## src/rtl/data_bus_pkg.sv

```systemverilog
// Shared definitions for the data_bus_node slice: FSM states, header field layout, opcodes.
package data_bus_pkg;

   typedef enum logic [2:0] {
      ST_IDLE     = 3'd0,
      ST_CTRL_HDR = 3'd1,
      ST_WAIT     = 3'd2,
      ST_OWN      = 3'd3,
      ST_LISTEN   = 3'd4,
      ST_SKIP     = 3'd5
   } state_e;

   // Header beat: opcode in the low bits, then src ID, then dst ID.
   localparam int HDR_OPC_LSB = 0;
   localparam int HDR_OPC_W   = 2;
   localparam int HDR_SRC_LSB = HDR_OPC_LSB + HDR_OPC_W;

   localparam logic [HDR_OPC_W-1:0] OP_DATA  = 2'd0;
   localparam logic [HDR_OPC_W-1:0] OP_READ  = 2'd1;
   localparam logic [HDR_OPC_W-1:0] OP_WRITE = 2'd2;
   localparam logic [HDR_OPC_W-1:0] OP_CTRL  = 2'd3;

   function automatic int hdr_dst_lsb(input int id_w);
      return HDR_SRC_LSB + id_w;
   endfunction

endpackage

```

## src/rtl/data_bus_rx_fifo.sv

```systemverilog
// Receive FIFO for data_bus_node: first-word-fall-through, full refuses pushes.
module data_bus_rx_fifo #(
   parameter int WIDTH = 9,
   parameter int DEPTH = 4
) (
   input  logic             clk,
   input  logic             rst_n,
   input  logic             push_i,
   input  logic [WIDTH-1:0] wdata_i,
   input  logic             pop_i,
   output logic [WIDTH-1:0] rdata_o,
   output logic             full_o,
   output logic             empty_o
);

   localparam int AW = $clog2(DEPTH);

   logic [WIDTH-1:0] mem_q [DEPTH];
   logic [AW-1:0]    wr_q, rd_q;
   logic [AW:0]      cnt_q;
   logic             do_push, do_pop;

   assign full_o  = cnt_q == (AW+1)'(DEPTH);
   assign empty_o = cnt_q == '0;
   assign do_push = push_i && !full_o;
   assign do_pop  = pop_i && !empty_o;
   // Head is masked while empty so the receive data port reads zero.
   assign rdata_o = empty_o ? '0 : mem_q[rd_q];

   always_ff @(posedge clk or negedge rst_n) begin
      if (!rst_n) begin
         wr_q  <= '0;
         rd_q  <= '0;
         cnt_q <= '0;
      end else begin
         if (do_push) wr_q <= wr_q + AW'(1);
         if (do_pop)  rd_q <= rd_q + AW'(1);
         if (do_push && !do_pop)      cnt_q <= cnt_q + (AW+1)'(1);
         else if (do_pop && !do_push) cnt_q <= cnt_q - (AW+1)'(1);
      end
   end

   always_ff @(posedge clk) begin
      if (do_push) mem_q[wr_q] <= wdata_i;
   end

endmodule

```

## src/rtl/data_bus_node.sv

```systemverilog
// Shared-bus node: controller header issue, source grant wait, ownership and RX capture.
// Optional DATA_BUS_NODE_PARITY_EN adds even parity on the bus with a sticky error flag.
module data_bus_node
   import data_bus_pkg::*;
#(
   parameter int              DATA_W   = 8,
   parameter int              ID_W     = 2,
   parameter int              RX_DEPTH = 4,
   parameter int              WAIT_CYC = 3,
   parameter logic [ID_W-1:0] CTRL_ID  = '1
) (
   input  logic              clk,
   input  logic              rst_n,
   input  logic [ID_W-1:0]   node_id,
   input  logic              send_valid,
   input  logic [DATA_W-1:0] send_data,
   input  logic              send_last,
   output logic              send_ready,
   output logic              recv_valid,
   output logic [DATA_W-1:0] recv_data,
   output logic              recv_last,
   input  logic              recv_ready,
   output logic [DATA_W-1:0] bus_data_o,
   output logic              bus_valid_o,
   output logic              bus_last_o,
   input  logic [DATA_W-1:0] bus_data_i,
   input  logic              bus_valid_i,
   input  logic              bus_last_i,
   output logic              bus_ready_o,
   input  logic              bus_ready_i
`ifdef DATA_BUS_NODE_PARITY_EN
   ,
   output logic              bus_par_o,
   input  logic              bus_par_i,
   output logic              par_err
`endif
);

   localparam int DST_LSB = hdr_dst_lsb(ID_W);
   localparam int CW      = (WAIT_CYC > 1) ? $clog2(WAIT_CYC) : 1;

   if (DATA_W < 2*ID_W + 2) begin : g_bad_width
      $error("data_bus_node: DATA_W too narrow to hold opcode, src and dst");
   end

   state_e          state_q, state_d;
   logic [CW-1:0]   cnt_q, cnt_d;
   logic [ID_W-1:0] src_q, src_d, dst_q, dst_d;
   logic [ID_W-1:0] hdr_src, hdr_dst;
   logic            is_ctrl, xfer, hdr_phase, hdr_hit, addressed;
   logic            drive_hdr, own, drive, push, full, empty;
   logic [DATA_W:0] head;

   assign is_ctrl   = node_id == CTRL_ID;
   assign xfer      = bus_valid_i && bus_ready_i;
   assign hdr_src   = bus_data_i[HDR_SRC_LSB +: ID_W];
   assign hdr_dst   = bus_data_i[DST_LSB +: ID_W];
   assign hdr_phase = (state_q == ST_IDLE) || (state_q == ST_CTRL_HDR);
   assign hdr_hit   = bus_valid_i && (hdr_src == node_id || hdr_dst == node_id || is_ctrl);
   assign addressed = hdr_phase ? hdr_hit
                    : (state_q != ST_SKIP) && (src_q == node_id || dst_q == node_id || is_ctrl);

   // rst_n gates the controller header path so nothing reaches the bus during reset.
   assign drive_hdr   = rst_n && hdr_phase && is_ctrl && send_valid;
   assign own         = state_q == ST_OWN;
   assign drive       = drive_hdr || own;
   assign bus_data_o  = drive ? send_data : '0;
   assign bus_valid_o = drive && send_valid;
   assign bus_last_o  = drive && send_last;
   assign send_ready  = drive && bus_ready_i;
   assign bus_ready_o = addressed ? !full : 1'b1;
   assign push        = xfer && addressed;

   always_comb begin
      state_d = state_q;
      cnt_d   = cnt_q;
      src_d   = src_q;
      dst_d   = dst_q;
      case (state_q)
         ST_IDLE, ST_CTRL_HDR: begin
            if (xfer) begin
               src_d = hdr_src;
               dst_d = hdr_dst;
               cnt_d = '0;
               if (hdr_src == node_id)                 state_d = ST_WAIT;
               else if (hdr_dst == node_id || is_ctrl) state_d = ST_LISTEN;
               else                                    state_d = ST_SKIP;
            end else begin
               state_d = drive_hdr ? ST_CTRL_HDR : ST_IDLE;
            end
         end
         ST_WAIT: begin
            if (!xfer) begin
               if (cnt_q == CW'(WAIT_CYC - 1)) begin
                  state_d = ST_OWN;
                  cnt_d   = '0;
               end else begin
                  cnt_d = cnt_q + CW'(1);
               end
            end
         end
         default: ;
      endcase
      // A closing beat ends the packet for every node, header-only packets included.
      if (xfer && bus_last_i) begin
         state_d = ST_IDLE;
         cnt_d   = '0;
         src_d   = '1;
         dst_d   = '1;
      end
   end

   always_ff @(posedge clk or negedge rst_n) begin
      if (!rst_n) begin
         state_q <= ST_IDLE;
         cnt_q   <= '0;
         src_q   <= '1;
         dst_q   <= '1;
      end else begin
         state_q <= state_d;
         cnt_q   <= cnt_d;
         src_q   <= src_d;
         dst_q   <= dst_d;
      end
   end

   data_bus_rx_fifo #(
      .WIDTH(DATA_W + 1),
      .DEPTH(RX_DEPTH)
   ) u_rx_fifo (
      .clk    (clk),
      .rst_n  (rst_n),
      .push_i (push),
      .wdata_i({bus_last_i, bus_data_i}),
      .pop_i  (recv_valid && recv_ready),
      .rdata_o(head),
      .full_o (full),
      .empty_o(empty)
   );

   assign recv_valid = !empty;
   assign recv_last  = head[DATA_W];
   assign recv_data  = head[DATA_W-1:0];

`ifdef DATA_BUS_NODE_PARITY_EN
   logic par_err_q;

   assign bus_par_o = ^bus_data_o;
   assign par_err   = par_err_q;

   always_ff @(posedge clk or negedge rst_n) begin
      if (!rst_n)                                   par_err_q <= 1'b0;
      else if (push && ((^bus_data_i) != bus_par_i)) par_err_q <= 1'b1;
   end
`endif

endmodule

```

## config.mk

```make
export PLATFORM = asap7
export DESIGN_NAME = data_bus_node
export DESIGN_NICKNAME = d
export VERILOG_FILES = /design/src/rtl/data_bus_pkg.sv /design/src/rtl/data_bus_rx_fifo.sv /design/src/rtl/data_bus_node.sv
export SDC_FILE = /design/constraint.sdc
export NUM_CORES = 1
export LEC_CHECK = 0
export BUFFER_PORTS_ARGS = -buffer_cell BUFx4_ASAP7_75t_R
export CAP_MARGIN = 20
export CORE_AREA = 1 1 9.8 10
export CORNER = WC
export CTS_CLUSTER_DIAMETER = 5
export CTS_CLUSTER_SIZE = 30
export DETAILED_ROUTE_END_ITERATION = 10
export DIE_AREA = 0 0 10.8 11
export HOLD_SLACK_MARGIN = 12.0
export PLACE_DENSITY_LB_ADDON = 0.1
export SLEW_MARGIN = 25
export SYNTH_ARGS = -nofsm -noshare
export SYNTH_HDL_FRONTEND = slang
export SYNTH_SLANG_ARGS = --single-unit
```

## constraint.sdc

```tcl
# times in ps, capacitances in fF
create_clock -name clk -period 530 [get_ports clk]
set_input_delay 106 -clock clk [delete_from_list [all_inputs] [get_ports clk]]
set_output_delay 106 -clock clk [all_outputs]
set_load 0.5 [all_outputs]
```

## asap7_excerpts/config.mk

```make
# Some lines of asap7/config.mk
# The design's config.mk overrides what is set with ?=.
export DONT_USE_CELLS          = *x1p*_ASAP7* *xp*_ASAP7*
export DONT_USE_CELLS          += SDF* ICG*
export IO_PLACER_H             ?= M4
export IO_PLACER_V             ?= M5
export PLACE_DENSITY ?= 0.60
export MIN_ROUTING_LAYER       ?= M2
export MIN_CLK_ROUTING_LAYER   ?= M4
export MAX_ROUTING_LAYER       ?= M7
```

## asap7_excerpts/tech.lef

```lef
# Some lines of asap7/lef/asap7_tech_1x_201209.lef
LAYER M2
  TYPE ROUTING ;
  DIRECTION HORIZONTAL ;
  WIDTH 0.018 ;
  PITCH 0.045 0.036 ;
END M2
LAYER M3
  TYPE ROUTING ;
  DIRECTION VERTICAL ;
  PITCH 0.036 ;
  WIDTH 0.018 ;
END M3
LAYER M4
  TYPE ROUTING ;
  DIRECTION HORIZONTAL ;
  PITCH 0.048 ;
  WIDTH 0.024 ;
END M4
LAYER M5
  TYPE ROUTING ;
  DIRECTION VERTICAL ;
  PITCH 0.048 ;
  WIDTH 0.024 ;
END M5
LAYER M6
  TYPE ROUTING ;
  DIRECTION HORIZONTAL ;
  PITCH 0.064 ;
  WIDTH 0.032 ;
END M6
LAYER M7
  TYPE ROUTING ;
  DIRECTION VERTICAL ;
  PITCH 0.064 ;
  WIDTH 0.032 ;
  TYPE ROUTING ;
  DIRECTION VERTICAL ;
END M7
# Some lines of asap7/lef/asap7sc7p5t_28_R_1x_220121a.lef
SITE asap7sc7p5t
  CLASS CORE ;
  SIZE 0.054 BY 0.270 ;
END asap7sc7p5t
```

## asap7_excerpts/setRC.tcl

```tcl
# Some lines of asap7/setRC.tcl
# Resistance in kohm and capacitance in fF, per um of wire. Final timing uses extracted values instead.
set_layer_rc -layer M2 -resistance 4.62311E-02 -capacitance 1.84542E-01
set_layer_rc -layer M3 -resistance 3.63251E-02 -capacitance 1.53955E-01
set_layer_rc -layer M4 -resistance 2.03083E-02 -capacitance 1.89434E-01
set_layer_rc -layer M5 -resistance 1.93005E-02 -capacitance 1.71593E-01
set_layer_rc -layer M6 -resistance 1.18619E-02 -capacitance 1.76146E-01
set_layer_rc -layer M7 -resistance 1.25311E-02 -capacitance 1.47030E-01
set_wire_rc -signal -resistance 3.23151E-02 -capacitance 1.73323E-01
set_wire_rc -clock -resistance 5.13971E-02 -capacitance 1.44549E-01
```

## asap7_excerpts/cells.lib

```liberty
/* An excerpt, not the whole library; the values are those that the flow read. Cells: for some kinds
   of gate, the type with the most total area after synthesis (run 1). It also covers part of the
   worst setup path after layout (run 1). Some of that path's arcs have their delay table, with only
   the index points near the path's slews and loads. Of an arc's conditions, only those that set its
   delay on the path are kept. The other tables are samples, cut to their first index points. Units
   and nominal conditions, the same in each file, are given once. Other cells, attributes and tables
   are omitted. */
/* asap7/lib/NLDM/asap7sc7p5t_AO_RVT_SS_nldm_211120.lib.gz */
library (asap7sc7p5t_AO_RVT_SS_nldm_211120) {
  delay_model : table_lookup;
  capacitive_load_unit (1,ff);
  leakage_power_unit : "1pW";
  time_unit : "1ps";
  voltage_unit : "1V";
  nom_temperature : 100;
  nom_voltage : 0.63;
  operating_conditions (PVT_0P63V_100C) {
    process : 1;
    temperature : 100;
    voltage : 0.63;
  }
  lu_table_template (delay_template_7x7_x1) {
    variable_1 : input_net_transition;
    variable_2 : total_output_net_capacitance;
  }
  cell (AO221x1_ASAP7_75t_R) {
    area : 0.1458;
    pin (Y) {
      direction : output;
      function : "(A1 * A2) + (B1 * B2) + (C)";
      timing () {
        related_pin : "A1";
        timing_sense : positive_unate;
        timing_type : combinational;
        when : "(A2 * !B1 * !B2 * !C)";
        cell_rise (delay_template_7x7_x1) {
          index_1 ("10, 20, 40");
          index_2 ("0.72, 1.44");
          values ( \
            "38.9888, 44.8866", \
            "42.1959, 48.0858", \
            "49.2678, 55.0768" \
          );
        }
      }
    }
    pin (A1) {
      direction : input;
      capacitance : 0.437155;
      rise_capacitance : 0.434319;
      fall_capacitance : 0.437155;
    }
    pin (A2) {
      direction : input;
      capacitance : 0.404668;
      rise_capacitance : 0.403759;
      fall_capacitance : 0.404668;
    }
    pin (B1) {
      direction : input;
      capacitance : 0.483656;
      rise_capacitance : 0.483545;
      fall_capacitance : 0.483656;
    }
    pin (B2) {
      direction : input;
      capacitance : 0.451061;
      rise_capacitance : 0.451061;
      fall_capacitance : 0.44697;
    }
    pin (C) {
      direction : input;
      capacitance : 0.447895;
      rise_capacitance : 0.443705;
      fall_capacitance : 0.447895;
    }
  }
}
/* asap7/lib/NLDM/asap7sc7p5t_INVBUF_RVT_SS_nldm_220122.lib.gz */
library (asap7sc7p5t_INVBUF_RVT_SS_nldm_211120) {
  lu_table_template (delay_template_7x7_x1) {
    variable_1 : input_net_transition;
    variable_2 : total_output_net_capacitance;
  }
  cell (BUFx4f_ASAP7_75t_R) {
    area : 0.11664;
    pin (Y) {
      direction : output;
      function : "A";
      timing () {
        related_pin : "A";
        timing_sense : positive_unate;
        timing_type : combinational;
        cell_fall (delay_template_7x7_x1) {
          index_1 ("20, 40");
          index_2 ("2.88, 5.76, 11.52");
          values ( \
            "31.4615, 36.0107, 43.8242", \
            "38.3985, 42.9951, 50.8029" \
          );
        }
      }
    }
    pin (A) {
      direction : input;
      capacitance : 0.948612;
      rise_capacitance : 0.948612;
      fall_capacitance : 0.947817;
    }
  }
}
/* asap7/lib/NLDM/asap7sc7p5t_OA_RVT_SS_nldm_211120.lib.gz */
library (asap7sc7p5t_OA_RVT_SS_nldm_211120) {
  cell (OA21x2_ASAP7_75t_R) {
    area : 0.10206;
    leakage_power () {
      value : 2495.68;
    }
    pin (Y) {
      direction : output;
      function : "(A1 * B) + (A2 * B)";
    }
    pin (A1) {
      direction : input;
      capacitance : 0.513005;
      rise_capacitance : 0.508331;
      fall_capacitance : 0.513005;
    }
    pin (A2) {
      direction : input;
      capacitance : 0.542924;
      rise_capacitance : 0.542924;
      fall_capacitance : 0.542145;
    }
    pin (B) {
      direction : input;
      capacitance : 0.531608;
      rise_capacitance : 0.531608;
      fall_capacitance : 0.525547;
    }
  }
}
/* asap7/lib/NLDM/asap7sc7p5t_SEQ_RVT_SS_nldm_220123.lib */
library (asap7sc7p5t_SEQ_RVT_SS_nldm_220123) {
  lu_table_template (delay_template_7x7) {
    variable_1 : input_net_transition;
    variable_2 : total_output_net_capacitance;
  }
  power_lut_template (passive_power_template_7x1) {
    variable_1 : input_transition_time;
  }
  cell (DFFASRHQNx1_ASAP7_75t_R) {
    area : 0.37908;
    pin (QN) {
      direction : output;
      function : "IQN";
      timing () {
        related_pin : "CLK";
        timing_sense : non_unate;
        timing_type : rising_edge;
        cell_fall (delay_template_7x7) {
          index_1 ("20, 40, 80");
          index_2 ("1.44, 2.88, 5.76");
          values ( \
            "95.2297, 109.433, 129.978", \
            "102.134, 116.347, 136.878", \
            "113.186, 127.4, 147.952" \
          );
        }
      }
    }
    pin (CLK) {
      direction : input;
      capacitance : 0.433982;
      rise_capacitance : 0.433982;
      fall_capacitance : 0.433396;
    }
    pin (D) {
      direction : input;
      capacitance : 0.527811;
      rise_capacitance : 0.527811;
      fall_capacitance : 0.521693;
    }
    pin (RESETN) {
      direction : input;
      capacitance : 0.704025;
      rise_capacitance : 0.704025;
      fall_capacitance : 0.701066;
    }
    pin (SETN) {
      direction : input;
      capacitance : 1.02641;
      rise_capacitance : 1.02641;
      fall_capacitance : 1.0259;
    }
    ff (IQN,IQNN) {
      clear : "!SETN";
      clocked_on : "CLK";
      next_state : "!D";
      preset : "!RESETN";
    }
  }
  cell (DFFHQNx1_ASAP7_75t_R) {
    area : 0.2916;
    leakage_power () {
      value : 3148.24;
    }
    pin (QN) {
      direction : output;
      function : "IQN";
    }
    pin (CLK) {
      direction : input;
      capacitance : 0.446638;
      rise_capacitance : 0.446567;
      fall_capacitance : 0.446638;
      internal_power () {
        when : "(!D * !QN)";
        fall_power (passive_power_template_7x1) {
          index_1 ("5, 10");
          values ( \
            "0.451302, 0.449199" \
          );
        }
      }
    }
    pin (D) {
      direction : input;
      capacitance : 0.524726;
      rise_capacitance : 0.524726;
      fall_capacitance : 0.518657;
    }
    ff (IQN,IQNN) {
      clocked_on : "CLK";
      next_state : "!D";
    }
  }
}
/* asap7/lib/NLDM/asap7sc7p5t_SIMPLE_RVT_SS_nldm_211120.lib.gz */
library (asap7sc7p5t_SIMPLE_RVT_SS_nldm_211120) {
  lu_table_template (delay_template_7x7_x1) {
    variable_1 : input_net_transition;
    variable_2 : total_output_net_capacitance;
  }
  power_lut_template (power_template_7x7_x1) {
    variable_1 : input_transition_time;
    variable_2 : total_output_net_capacitance;
  }
  cell (NAND2x1_ASAP7_75t_R) {
    area : 0.08748;
    leakage_power () {
      value : 1019.9;
    }
    pin (Y) {
      direction : output;
      function : "(!A) + (!B)";
      timing () {
        related_pin : "B";
        timing_sense : negative_unate;
        timing_type : combinational;
        cell_rise (delay_template_7x7_x1) {
          index_1 ("40, 80, 160");
          index_2 ("0.72, 1.44");
          values ( \
            "23.1055, 29.3877", \
            "30.7731, 39.3122", \
            "41.2719, 53.0757" \
          );
        }
      }
      internal_power () {
        related_pin : "B";
        rise_power (power_template_7x7_x1) {
          index_1 ("5, 10, 20");
          index_2 ("0.72, 1.44, 2.88");
          values ( \
            "0.154834, 0.159677, 0.1632", \
            "0.148475, 0.154539, 0.158739", \
            "0.143537, 0.146808, 0.152931" \
          );
        }
      }
    }
    pin (A) {
      direction : input;
      capacitance : 0.924899;
      rise_capacitance : 0.924899;
      fall_capacitance : 0.89242;
    }
    pin (B) {
      direction : input;
      capacitance : 0.924444;
      rise_capacitance : 0.924352;
      fall_capacitance : 0.924444;
    }
  }
}
```

==> Cells and area after synthesis (run 1), for the excerpt's cell types <==
{ "synth_cells_by_type": {"columns": ["lib_cell", "count", "total_area_um2"], "rows": [
  ["DFFHQNx1", 36, 10.498],
  ["DFFASRHQNx1", 16, 6.065],
  ["NAND2x1", 61, 5.336],
  ["OA21x2", 49, 5.001],
  ["AO221x1", 3, 0.437],
  ["other types (29)", 163, 15.834],
  ["total", 328, 43.171]
]} }

==> Slew, load and delay along the final worst setup path (run 1) <==
Extracted parasitics: loads include the wires, and delays are computed at the effective capacitance, not at the whole load.
{ "layout_path_start": {"path_kind": "register to output", "launch_clock_arrival_ps": 86.9} }
{ "layout_arcs": {"columns": ["lib_cell", "arc", "edge_in_out", "input_wire_delay_ps", "input_transition_ps", "output_load_fF", "arc_delay_ps"], "rows": [
  ["DFFASRHQNx1", "CLK -> QN", "rise -> fall", 0.0, 72.9, 2.06, 117.2],
  ["INVx1", "A -> Y", "fall -> rise", 0.2, 52.2, 0.53, 20.2],
  ["AO221x1", "A1 -> Y", "rise -> rise", 0.0, 23.2, 0.93, 45.0],
  ["AOI211x1", "A1 -> Y", "rise -> fall", 0.1, 24.5, 1.60, 33.0],
  ["NAND2x1", "B -> Y", "fall -> rise", 0.1, 47.1, 0.56, 22.9],
  ["AO32x1", "B2 -> Y", "rise -> rise", 0.1, 24.0, 0.84, 38.5],
  ["INVx1", "A -> Y", "rise -> fall", 0.1, 22.7, 0.58, 13.1],
  ["OR3x1", "B -> Y", "fall -> fall", 0.0, 12.0, 0.99, 46.0],
  ["BUFx4f", "A -> Y", "fall -> fall", 0.1, 23.3, 0.76, 29.2]
]} }
{ "layout_path_end": {"arrival_time_ps": 452.8, "required_time_ps": 424.0, "path_slack_ps": -28.8} }

==> results of run 1 <==
-- through the flow --
stage	std cells	total power [uW]	util [%]	area, um^2
2_1_floorplan	343	360.8	-	43.83
3_3_place_gp	449	409.4	62.68	48.86
3_5_place_dp	449	411.6	62.68	48.86
4_1_cts	466	466.4	64.96	50.64
6_report	467	467.2	65.34	50.93
5_1_grt	467	485.8	65.34	50.93
-- layer usage --
metal | up-vias | part of all wire, %
M1 | 1208 | -
M2 | 1546 | 38
M3 | 127 | 50
M4 | 19 | 9.8
M5 | 0 | 2.0
M6 | 0 | 0
M7 | - | 0
-- layout make-up --
class	instances	share of cell area, %
Clock inverter	1	0.2004
Tap cell	66	3.779
Inverter	40	3.521
Multi-Input combinational cell	215	43.60
Clock buffer	7	1.517
Sequential cell	52	32.52
Tie cell	16	1.374
Timing Repair Buffer	70	13.48
-- state kept, by name, indices dropped and copies added, names as in the netlist --
register and cells:
src_q 2, u_rx_fifo.wr_q 2, cnt_q 2, state_q 3, u_rx_fifo.mem_q 36, dst_q 2, u_rx_fifo.rd_q 2, u_rx_fifo.cnt_q 3
-- critical path: cells and delay by family, from the launching register on --
kind            cells  cell delay, ps
flops               1             117
buf+inv             3              63
simple gates        2              69
compound gates      3             117
-- repair_timing --
item | in CTS | in global routing
endpoints found under the setup margin | 21 | 23
setup buffers | 9 | 1
pin swaps | 6 | 5
hold endpoints to repair | 0 | 0
gates resized for setup | 8 | 9
-- logic make-up (layout without fill, tap and decap cells) --
family	Yosys count	in the layout
AOI/OAI and AO/OA	95	95
DFF	52	52
xor gates and xnor gates	8	8
buffers and inverters	60	118
and+or+nand+nor	112	112
other	1	16
-- power groups by stage --
stage	clock network, uW	registers [uW]	logic (uW)
2_1_floorplan	0	183	178
3_3_place_gp	0	184	226
3_5_place_dp	0	184	228
4_1_cts	51.7	180	235
5_1_grt	54.7	183	248
6_report	51.0	180	236
-- synth_stat cells, types with 3 or more instances --
library cell | count | area, um^2
NAND2x1 | 61 | 5.336
OA21x2 | 49 | 5.001
INVx1 | 39 | 1.706
DFFHQNx1 | 36 | 10.50
OA211x2 | 18 | 2.100
AND2x2 | 17 | 1.487
DFFASRHQNx1 | 16 | 6.065
AND3x1 | 11 | 0.9623
AO21x1 | 9 | 0.7873
BUFx2 | 9 | 0.6561
XNOR2x2 | 8 | 1.283
BUFx6f | 7 | 1.021
NOR2x1 | 6 | 0.5249
AOI22x1 | 5 | 0.7290
BUFx12f | 4 | 1.050
NAND2x2 | 4 | 0.5832
OR2x2 | 4 | 0.3499
AO221x1 | 3 | 0.4374
OAI21x1 | 3 | 0.3499
-- how the worst max path moves through the flow --
| stage | start | endpoint | slack (ps) | cells past startpoint |
|---|---|---|---|---|
| after floorplan | node_id[1] | u_rx_fifo.mem_q[2][8]$_DFFE_PP_ | 85 | 10 |
| after global placement | bus_data_i[2] | bus_ready_o | 24 | 8 |
| after detailed placement | bus_data_i[5] | bus_ready_o | 20 | 8 |
| after CTS | dst_q[0]$_DFFE_PN1P_ | bus_ready_o | -37 | 8 |
| after global routing | dst_q[0]$_DFFE_PN1P_ | bus_ready_o | -59 | 8 |
| final | dst_q[0]$_DFFE_PN1P_ | bus_ready_o | -29 | 8 |
==> qor.txt, run 1 <==
Pwr per Cell Area: 9173 nW/um^2
CTS tree: built
Status: complete, but fails checks
Worst endpoint required time: 424 ps
Sw Pwr: 144.1 uW
Avg WL per Cell: 1.593 um
P&R area growth vs syn: 17.97%
Sequential share of power: 38.5%
Slew margin rel.: 61.71%
M2 Routed Length: 282 um
FF+latch area: 16.56 um^2
Diode count: 0
Core region area: 77.94 um^2
Dominant combinational cell family by area after synthesis: compound AO/OA/AOI/OAI gates
Adder-cell share of the synthesized area: 0%
Max stage delay on crit path: 117 ps
Share of cells above drive strength 1: 46.13%
Peak supply drop: 2312 uV
Buffers on Ports: 47
CP Class: reg -> out
Fmax: 1789 MHz
R2R depth: 10
Slowest CP cell: DFFASRHQNx1
Final WL: 744 um
Drt drc: 0
Startpoint types: flop
Die width: 10.80 um
Reg2reg end: u_rx_fifo.mem_q[1][6]$_DFFE_PP_
Most common cell after layout, fill and taps aside: NAND2x1
Vias in the first global route: 2773
Largest net degree at the start of global routing: 39
Ys async rst share: 30.77%
Final ANT Viol Nets: 0
Die Height: 11 um
Total leakage power: 0.5885 uW
Mapped Cells: 328
Tcrit/Tclk final: 105.4%
CP max FO: 3
Clock Latency Late Sink: 88 ps
Clock Power Share: 10.9%
Syn Area/Cell: 0.1316 um^2
Total grt overflow: 0
Hold WS: 48.62 ps
DPL Wire Length: 539.1 um
# nets final: 426
Gr busiest metal: M3
Worst clock skew: 9.658 ps
Final worst path period need: 558.8 ps
Root Buffer Master: BUFx2
Sw Ratio: 30.85%
Pre-CTS WS: 20.46 ps
Hold Vio Cnt, Final: 0
Most frequent CP cell: INVx1
GPL Wtd Cong: 0.5549
Vias: 2900
Netlist cell types: 34
Critical Path Sink Type: primary output
Num rows: 33
TritonCTS buffer count: 5
Total Routing Usage GR: 8.012%
CTS Sinks: 52
Count of max-cap constraint violations: 0
1st-pass router iterations: 2
DR WL M3: 372 um
YS warnings: 1
Simple-Gate Fraction of Synth Area: 23.81%
Setup slack after layout: -28.83 ps
Post-synthesis compound-gate area fraction: 24.32%
DR iter-0 viols: 71
Num ports: 48
Area of the multi-input gates: 22.21 um^2
Logic pwr share: 50.5%
GR Util M4: 3.643%
Hold Crit Class: in -> async
Most frequent cells in the layout: 61 x NAND2x1, 49 x OA21x2, 46 x BUFx4, 38 x INVx1, 36 x DFFHQNx1
DR vias/cell: 6.210
R2R setup slack: 27 ps
M4 wire len: 73 um
M3 usage in global routing: 16.81%
Clk slew on worst S/H paths: 75 ps
Hold buffer count at cts: 0
Least-Margin Pin Slew: 122.5 ps
Failing checks: setup timing
Die ar.: 118.8 um^2
RSZ-0062 raised after global routing: true
Flops & latches, synth: 52
Int Pwr: 322.4 uW
Post-Syn Area: 43.17 um^2
Worst r2r src: dst_q[0]$_DFFE_PN1P_
Crit-path cells: INVx1 -> AO221x1 -> AOI211x1 -> NAND2x1 -> AO32x1 -> INVx1 -> OR3x1 -> BUFx4f
Xor/xnor share of the synthesized area: 2.972%
Fillers: 442
GR Util M2: 16.64%
Clock buffer depth: 2
Number of setup violations in the final report: 1
CP Data Arrival Time: 453 ps
Ys flop type: DFFHQNx1
H-tree Lvls: 2
Setup TNS: -28.83 ps
Initial Util: 55.39%
Final Max Tran Viols: 0
First-pass GRT wire length: 1227 um
Sequential area share after synthesis: 38.37%
(Power assumes the default switching activity.)
==> inputs of run 2 (changes only) <==
--- a/config.mk
+++ b/config.mk
@@ -7,12 +7,12 @@
 export LEC_CHECK = 0
 export BUFFER_PORTS_ARGS = -buffer_cell BUFx4_ASAP7_75t_R
 export CAP_MARGIN = 20
-export CORE_AREA = 1 1 9.8 10
+export CORE_AREA = 1 1 9.9 10.1
 export CORNER = WC
 export CTS_CLUSTER_DIAMETER = 5
 export CTS_CLUSTER_SIZE = 30
 export DETAILED_ROUTE_END_ITERATION = 10
-export DIE_AREA = 0 0 10.8 11
+export DIE_AREA = 0 0 10.9 11.1
 export HOLD_SLACK_MARGIN = 12.0
 export PLACE_DENSITY_LB_ADDON = 0.1
 export SLEW_MARGIN = 25
==> run 2 against run 1 <==
The flow still finishes with violations (setup timing); global-route usage decreased by 0.16 points; hold slack improved by 3.6 ps; sequential power about the same; register-to-register slack got worse by 18 ps; critical endpoint unchanged.
==> qor.txt, run 2 (synthesized netlist as in run 1, its figures left out) <==
Buf/Inv on CP: 3
Tcrit/Tclk final: 105.2%
Worst r2r src: src_q[0]$_DFFE_PN1P_
Vias: 3007
Root Buffer Master: BUFx2
CTS Sinks: 52
Hold Crit Class: in -> async
Pwr per Cell Area: 9011 nW/um^2
Critical Path Sink Type: primary output
Setup slack after layout: -27.48 ps
Peak supply drop: 3462 uV
Final Max Tran Viols: 0
Final WL: 763 um
Failing checks: setup timing
CP Data Arrival Time: 451 ps
Core region area: 78.91 um^2
Most frequent CP cell: INVx1
Slowest CP cell: DFFASRHQNx1
Share of cells above drive strength 1: 46.50%
CTS tree: built
Status: complete, but fails checks
Crit-path cells: INVx1 -> AO221x1 -> AOI211x1 -> NAND2x1 -> AO32x1 -> INVx1 -> OR3x1 -> BUFx4f
Vias in the first global route: 2804
Clk slew on worst S/H paths: 74 ps
Final worst path period need: 557.5 ps
Fmax: 1794 MHz
Buffers on Ports: 47
Layout Cells excl Fill: 466
Final ANT Viol Nets: 0
Top flop regs: u_rx_fifo.mem_q (36), state_q (3), u_rx_fifo.cnt_q (3)
P&R area growth vs syn: 17.36%
Sw Pwr: 145.7 uW
DR iter-0 viols: 39
DPL Wire Length: 541.9 um
TritonCTS buffer count: 5
Initial Util: 54.71%
Avg WL per Cell: 1.637 um
Die Height: 11.10 um
Clock Latency Late Sink: 88 ps
GPL Wtd Cong: 0.5535
Reg with most FFs: u_rx_fifo.mem_q
First-pass GRT wire length: 1257 um
Hold Vio Cnt, Final: 0
CP max FO: 3
Stages on worst setup path: 8
Number of setup violations in the final report: 1
Startpoint types: flop
Worst clock skew: 9.515 ps
Critical Path Start: src_q[0]$_DFFE_PN1P_
RSZ-0062 raised after global routing: true
Max stage delay on crit path: 115 ps
Placed insts: 445
Sequential share of power: 39.5%
Hold buffer count at cts: 0
H-tree Lvls: 2
Sw Ratio: 31.91%
Num ports: 48
CP Class: reg -> out
Drt drc: 0
Logic pwr share: 51.5%
Die ar.: 121.0 um^2
Clock Power Share: 9.0%
Total grt overflow: 0
Int Pwr: 310.3 uW
Num rows: 33
Delay-heaviest family, CP: flip-flops
R2R depth: 11
Slew margin rel.: 60.83%
Setup TNS: -27.48 ps
Largest net degree at the start of global routing: 39
DR vias/cell: 6.453
Total Routing Usage GR: 7.852%
Clock buffer depth: 2
Least-Margin Pin Slew: 125.3 ps
Number of flip-flops under the largest register name: 36
Count of max-cap constraint violations: 0
# nets final: 425
Most frequent cells in the layout: 60 x NAND2x1, 49 x OA21x2, 46 x BUFx4, 38 x INVx1, 36 x DFFHQNx1
1st-pass router iterations: 2
Die width: 10.90 um
Total leakage power: 0.5821 uW
Worst endpoint required time: 424 ps
Diode count: 0
Most common cell after layout, fill and taps aside: NAND2x1
## run 2: changes by cell type in the layout (fill, tap and decap cells not counted), sizes merged
cell  change
OR2       +1
BUF       -3
INV       +1
## run 2: worst register-to-register path: stages, from the launching register on
cell and delay (ps):
DFFASRHQNx1 115, INVx1 21, AO221x1 39, AOI211x1 34
BUFx2 40, BUFx2 28, BUFx2 27, AO21x2 48
AO21x1 41, BUFx4f 49, NAND2x1 29, OA21x2 34
## run 2: metal layers
metal	global-route usage, %	wire (um)	up-vias	share of wire (%)
M1	-	-	1207	-
M2	17.15	311	1628	41
M3	16.09	365	145	48
M4	2.825	66	27	8.7
M5	2.051	20	0	2.6
M6	0	0	0	0
M7	0	0	-	0
## run 2: final timing paths
check / end / slack [ps]
hold reg to reg: cnt_q[1]$_DFFE_PN0P_ / 84
setup reg to reg: u_rx_fifo.mem_q[3][4]$_DFFE_PP_ / 9
min in group clk: u_rx_fifo.cnt_q[2]$_DFFE_PN0P_ / 53
setup / recovery: bus_ready_o / -27
max in group asynchronous: dst_q[0]$_DFFE_PN1P_ / 404
hold / removal: cnt_q[0]$_DFFE_PN0P_ / 52
## run 2: final cells by class
type | instances | area (um^2)
clock buffers | 6 | 0.4374
clock inverters | 2 | 0.2041
fillers | 449 | 28.24
inverters | 40 | 1.793
multi-input cells | 216 | 22.37
flip-flops and latches | 52 | 16.56
well taps | 66 | 1.925
tie cells | 16 | 0.6998
repair buffers | 68 | 6.678
## run 2: timing repair
item                       4_1_cts  5_1_grt
gates cloned                     0        1
resized for setup                8        9
setup endpoints to repair       22       21
pin swaps                        5        4
setup buffers                    8        4
## run 2: stage by stage
step,area (um^2),hold slack [ps],util [%],total power [uW],setup slack [ps]
global placement,48.55,84.50,61.53,408.5,21.49
detailed placement,48.55,85.83,61.53,409.9,17.25
CTS,50.07,49.24,63.45,455.5,-36.42
floorplan,43.83,63.16,-,360.8,84.52
global route,50.67,46.16,64.21,475.0,-51.78
finish,50.67,52.18,64.21,456.6,-27.48
## run 2: power by group through the flow
| stage | combinational, uW | sequential, uW | clock, uW |
|---|---|---|---|
| finish | 235 | 180 | 40.9 |
| global route | 247 | 184 | 44.2 |
| CTS | 233 | 181 | 41.9 |
| detailed placement | 224 | 186 | 0 |
| global placement | 223 | 186 | 0 |
| floorplan | 178 | 183 | 0 |
==> inputs of run 3 (changes only) <==
--- a/config.mk
+++ b/config.mk
@@ -7,15 +7,18 @@
 export LEC_CHECK = 0
 export BUFFER_PORTS_ARGS = -buffer_cell BUFx4_ASAP7_75t_R
 export CAP_MARGIN = 20
-export CORE_AREA = 1 1 9.9 10.1
+export CORE_AREA = 1 1 9.8 10
 export CORNER = WC
+export CTS_BUF_LIST = BUFx4_ASAP7_75t_R
 export CTS_CLUSTER_DIAMETER = 5
 export CTS_CLUSTER_SIZE = 30
 export DETAILED_ROUTE_END_ITERATION = 10
-export DIE_AREA = 0 0 10.9 11.1
+export DIE_AREA = 0 0 10.8 11
 export HOLD_SLACK_MARGIN = 12.0
 export PLACE_DENSITY_LB_ADDON = 0.1
 export SLEW_MARGIN = 25
 export SYNTH_ARGS = -nofsm -noshare
 export SYNTH_HDL_FRONTEND = slang
+export SYNTH_HIERARCHICAL = 1
+export SYNTH_MINIMUM_KEEP_SIZE = 0
 export SYNTH_SLANG_ARGS = --single-unit
==> run 3 against run 2 <==
The run now ends clean; total power is 5.4% lower; fmax is 6.9% higher; critical path type unchanged; clock skew is 1.7 ps lower; clock power is 11% higher; register-to-register slack better by 9 ps; via count is 8.5% higher; global-route usage is 1.1 points higher; flip-flop and latch count stayed put; count of clock-buffer cells in the layout is 1 lower; highest routed layer unchanged; combinational power is 12% lower.
==> qor.txt, run 3 <==
Number of flip-flops under the largest register name: 36
Critical Path Sink Type: primary output
Top-area cell type share of the netlist area: 24.60%
CP max FO: 4
Slew margin rel.: 60.96%
Sequential area share after synthesis: 38.81%
Flops & latches, synth: 52
CP Data Arrival Time: 416 ps
Reg with most FFs: u_rx_fifo/mem_q
Share of cells above drive strength 1: 43.29%
YS warnings: 33
Drt drc: 0
Final Max Tran Viols: 0
Clock buffer depth: 2
Fillers: 423
1st-pass router iterations: 4
Root Buffer Master: BUFx4
Placed insts: 473
R2R depth: 9
Synth area leader: DFFHQNx1
Die width: 10.80 um
Layout Cells excl Fill: 491
TritonCTS buffer count: 5
Hold Crit Class: in -> async
GPL Wtd Cong: 0.5729
CP Class: reg -> out
Total Routing Usage GR: 8.948%
Startpoint types: flop
Number of setup violations in the final report: 0
Stages on worst setup path: 6
Vias in the first global route: 3081
Crit-path cells: AND2x2 -> AO21x1 -> AO222x2 -> BUFx3 -> AOI21x1 -> BUFx4f
Num ports: 48
Count of max-cap constraint violations: 0
Slowest CP cell: DFFASRHQNx1
R2R setup slack: 17 ps
Most instantiated library cell after synthesis: INVx1
Largest net degree at the start of global routing: 39
Synth area leaders: DFFHQNx1 25%, DFFASRHQNx1 14%, OA21x2 7.4%
Ys flop type: DFFHQNx1
Pre-CTS WS: -17.74 ps
Setup slack after layout: 8.459 ps
DR vias/cell: 6.648
Most common cell after layout, fill and taps aside: INVx1
# nets final: 450
Tcrit/Tclk final: 98.40%
Pwr per Cell Area: 8257 nW/um^2
Worst clock skew: 7.794 ps
Total leakage power: 0.6517 uW
Final ANT Viol Nets: 0
Buf/Inv on CP: 2
Hold Vio Cnt, Final: 0
Fmax: 1917 MHz
RSZ-0062 raised after global routing: true
P&R area growth vs syn: 22.58%
Syn Area/Cell: 0.1259 um^2
First-pass GRT wire length: 1389 um
H-tree Lvls: 2
Peak supply drop: 2186 uV
Diode count: 0
Commonest cells post-synth: 49 x INVx1, 36 x DFFHQNx1, 34 x NAND2x1, 31 x OA21x2, 27 x AO21x1
Die Height: 11 um
CTS tree: built
Cell Area, Placed: 50.36 um^2
Least-Margin Pin Slew: 124.9 ps
Power, Total: 431.9 uW
Initial Util: 54.75%
Post-Syn Area: 42.68 um^2
Core region area: 77.94 um^2
Final WL: 849 um
Netlist cell types: 38
Max stage delay on crit path: 114 ps
CTS Sinks: 52
Worst endpoint required time: 424 ps
Num rows: 33
Most frequent cells in the layout: 49 x INVx1, 45 x BUFx4, 36 x DFFHQNx1, 34 x NAND2x1, 31 x OA21x2
Final worst path period need: 521.5 ps
DPL Wire Length: 631.8 um
Clock Latency Late Sink: 86 ps
Clk slew on worst S/H paths: 46 ps
Avg WL per Cell: 1.729 um
Vias: 3264
Ys async rst share: 30.77%
Finished Cell Area: 52.31 um^2
Die ar.: 118.8 um^2
Status: complete, no violations
Buffers on Ports: 47
Hold WS: 63.22 ps
Hold buffer count at cts: 0
Delay-heaviest family, CP: compound AO/OA/AOI/OAI gates
Mapped Cells: 339
Total grt overflow: 0
Top flop regs: u_rx_fifo/mem_q (36), state_q (3), u_rx_fifo/cnt_q (3)
DR iter-0 viols: 82
[run 3: cell count changes after synthesis, sizes merged, moves of 3 or more]
cell	delta
NAND2	-30
OA21	-18
AO21	+17
OR3	+14
INV	+12
AND4	+9
AND3	+6
OR2	-4
NOR2	-3
[run 3: worst reg2reg max path, stage delays in order, from the launching register on]
cell and delay [ps]:
DFFASRHQNx1 114, AND2x2 44, AO21x1 34, AO222x2 63, AO32x1 68, INVx1 29, OR3x2 42, BUFx2 41
OR3x1 28, OA21x2 32
[run 3: timing repair]
item / in CTS / in global routing
gates resized for setup: 4 / 14
endpoints found under the setup margin: 21 / 27
setup buffers: 7 / 1
gates cloned: 1 / 1
pin swaps: 0 / 13
[run 3: final cells by class]
cell class / instances / area, um^2 / share of cell area, %
clock inverter: 3 / 0.2333 / 0.4459
tap: 66 / 1.925 / 3.679
timing repair buffer: 84 / 7.888 / 15.08
multi-input combinational: 213 / 22.15 / 42.34
clock buffer: 5 / 0.5103 / 0.9755
tie: 16 / 0.6998 / 1.338
sequential: 52 / 16.56 / 31.66
inverter: 52 / 2.347 / 4.487
[run 3: cell families (layout without fill, tap and decap cells)]
kind of cell / count (synthesis) / after routing / share of synthesized area (%)
XOR/XNOR: 6 / 6 / 2.255
AO/OA/AOI/OAI: 98 / 99 / 25.28
flip-flops: 52 / 52 / 38.81
AND/OR/NAND/NOR: 108 / 108 / 23.51
other: 2 / 16 / 0.2050
buffers and inverters: 73 / 144 / 9.942
[run 3: metal layers]
layer,part of all wire (%),wire length [um],global-route usage (%)
M4,9.9,84,3.748
M5,2.0,17,1.679
M6,0,0,0
M3,50,426,18.49
M2,38,321,19.61
M7,0,0,0
[run 3: power breakdown]
| part | switching, uW | total (uW) | internal, uW |
|---|---|---|---|
| Combinational | 89.0 | 207 | 117 |
| Sequential | 25.4 | 179 | 154 |
| Clock | 30.1 | 45.6 | 15.5 |
| Total | 144 | 432 | 287 |
[run 3: final timing paths]
check / to / start
max reg2reg: u_rx_fifo/mem_q[3][2]$_DFFE_PP_ / dst_q[1]$_DFFE_PN1P_
max: bus_ready_o / dst_q[1]$_DFFE_PN1P_
min reg2reg: cnt_q[1]$_DFFE_PN0P_ / cnt_q[1]$_DFFE_PN0P_
min in group clk: u_rx_fifo/mem_q[0][6]$_DFFE_PP_ / bus_data_i[6]
min: u_rx_fifo/wr_q[0]$_DFFE_PN0P_ / rst_n
max in group asynchronous: src_q[0]$_DFFE_PN1P_ / rst_n
[run 3: metrics by stage]
step,util (%),TNS [ps]
after global placement,64.61,-293.5
after CTS,66.40,0
final,67.12,0
after global routing,67.12,-5.440
after detailed placement,64.61,-448.3
after floorplan,-,0
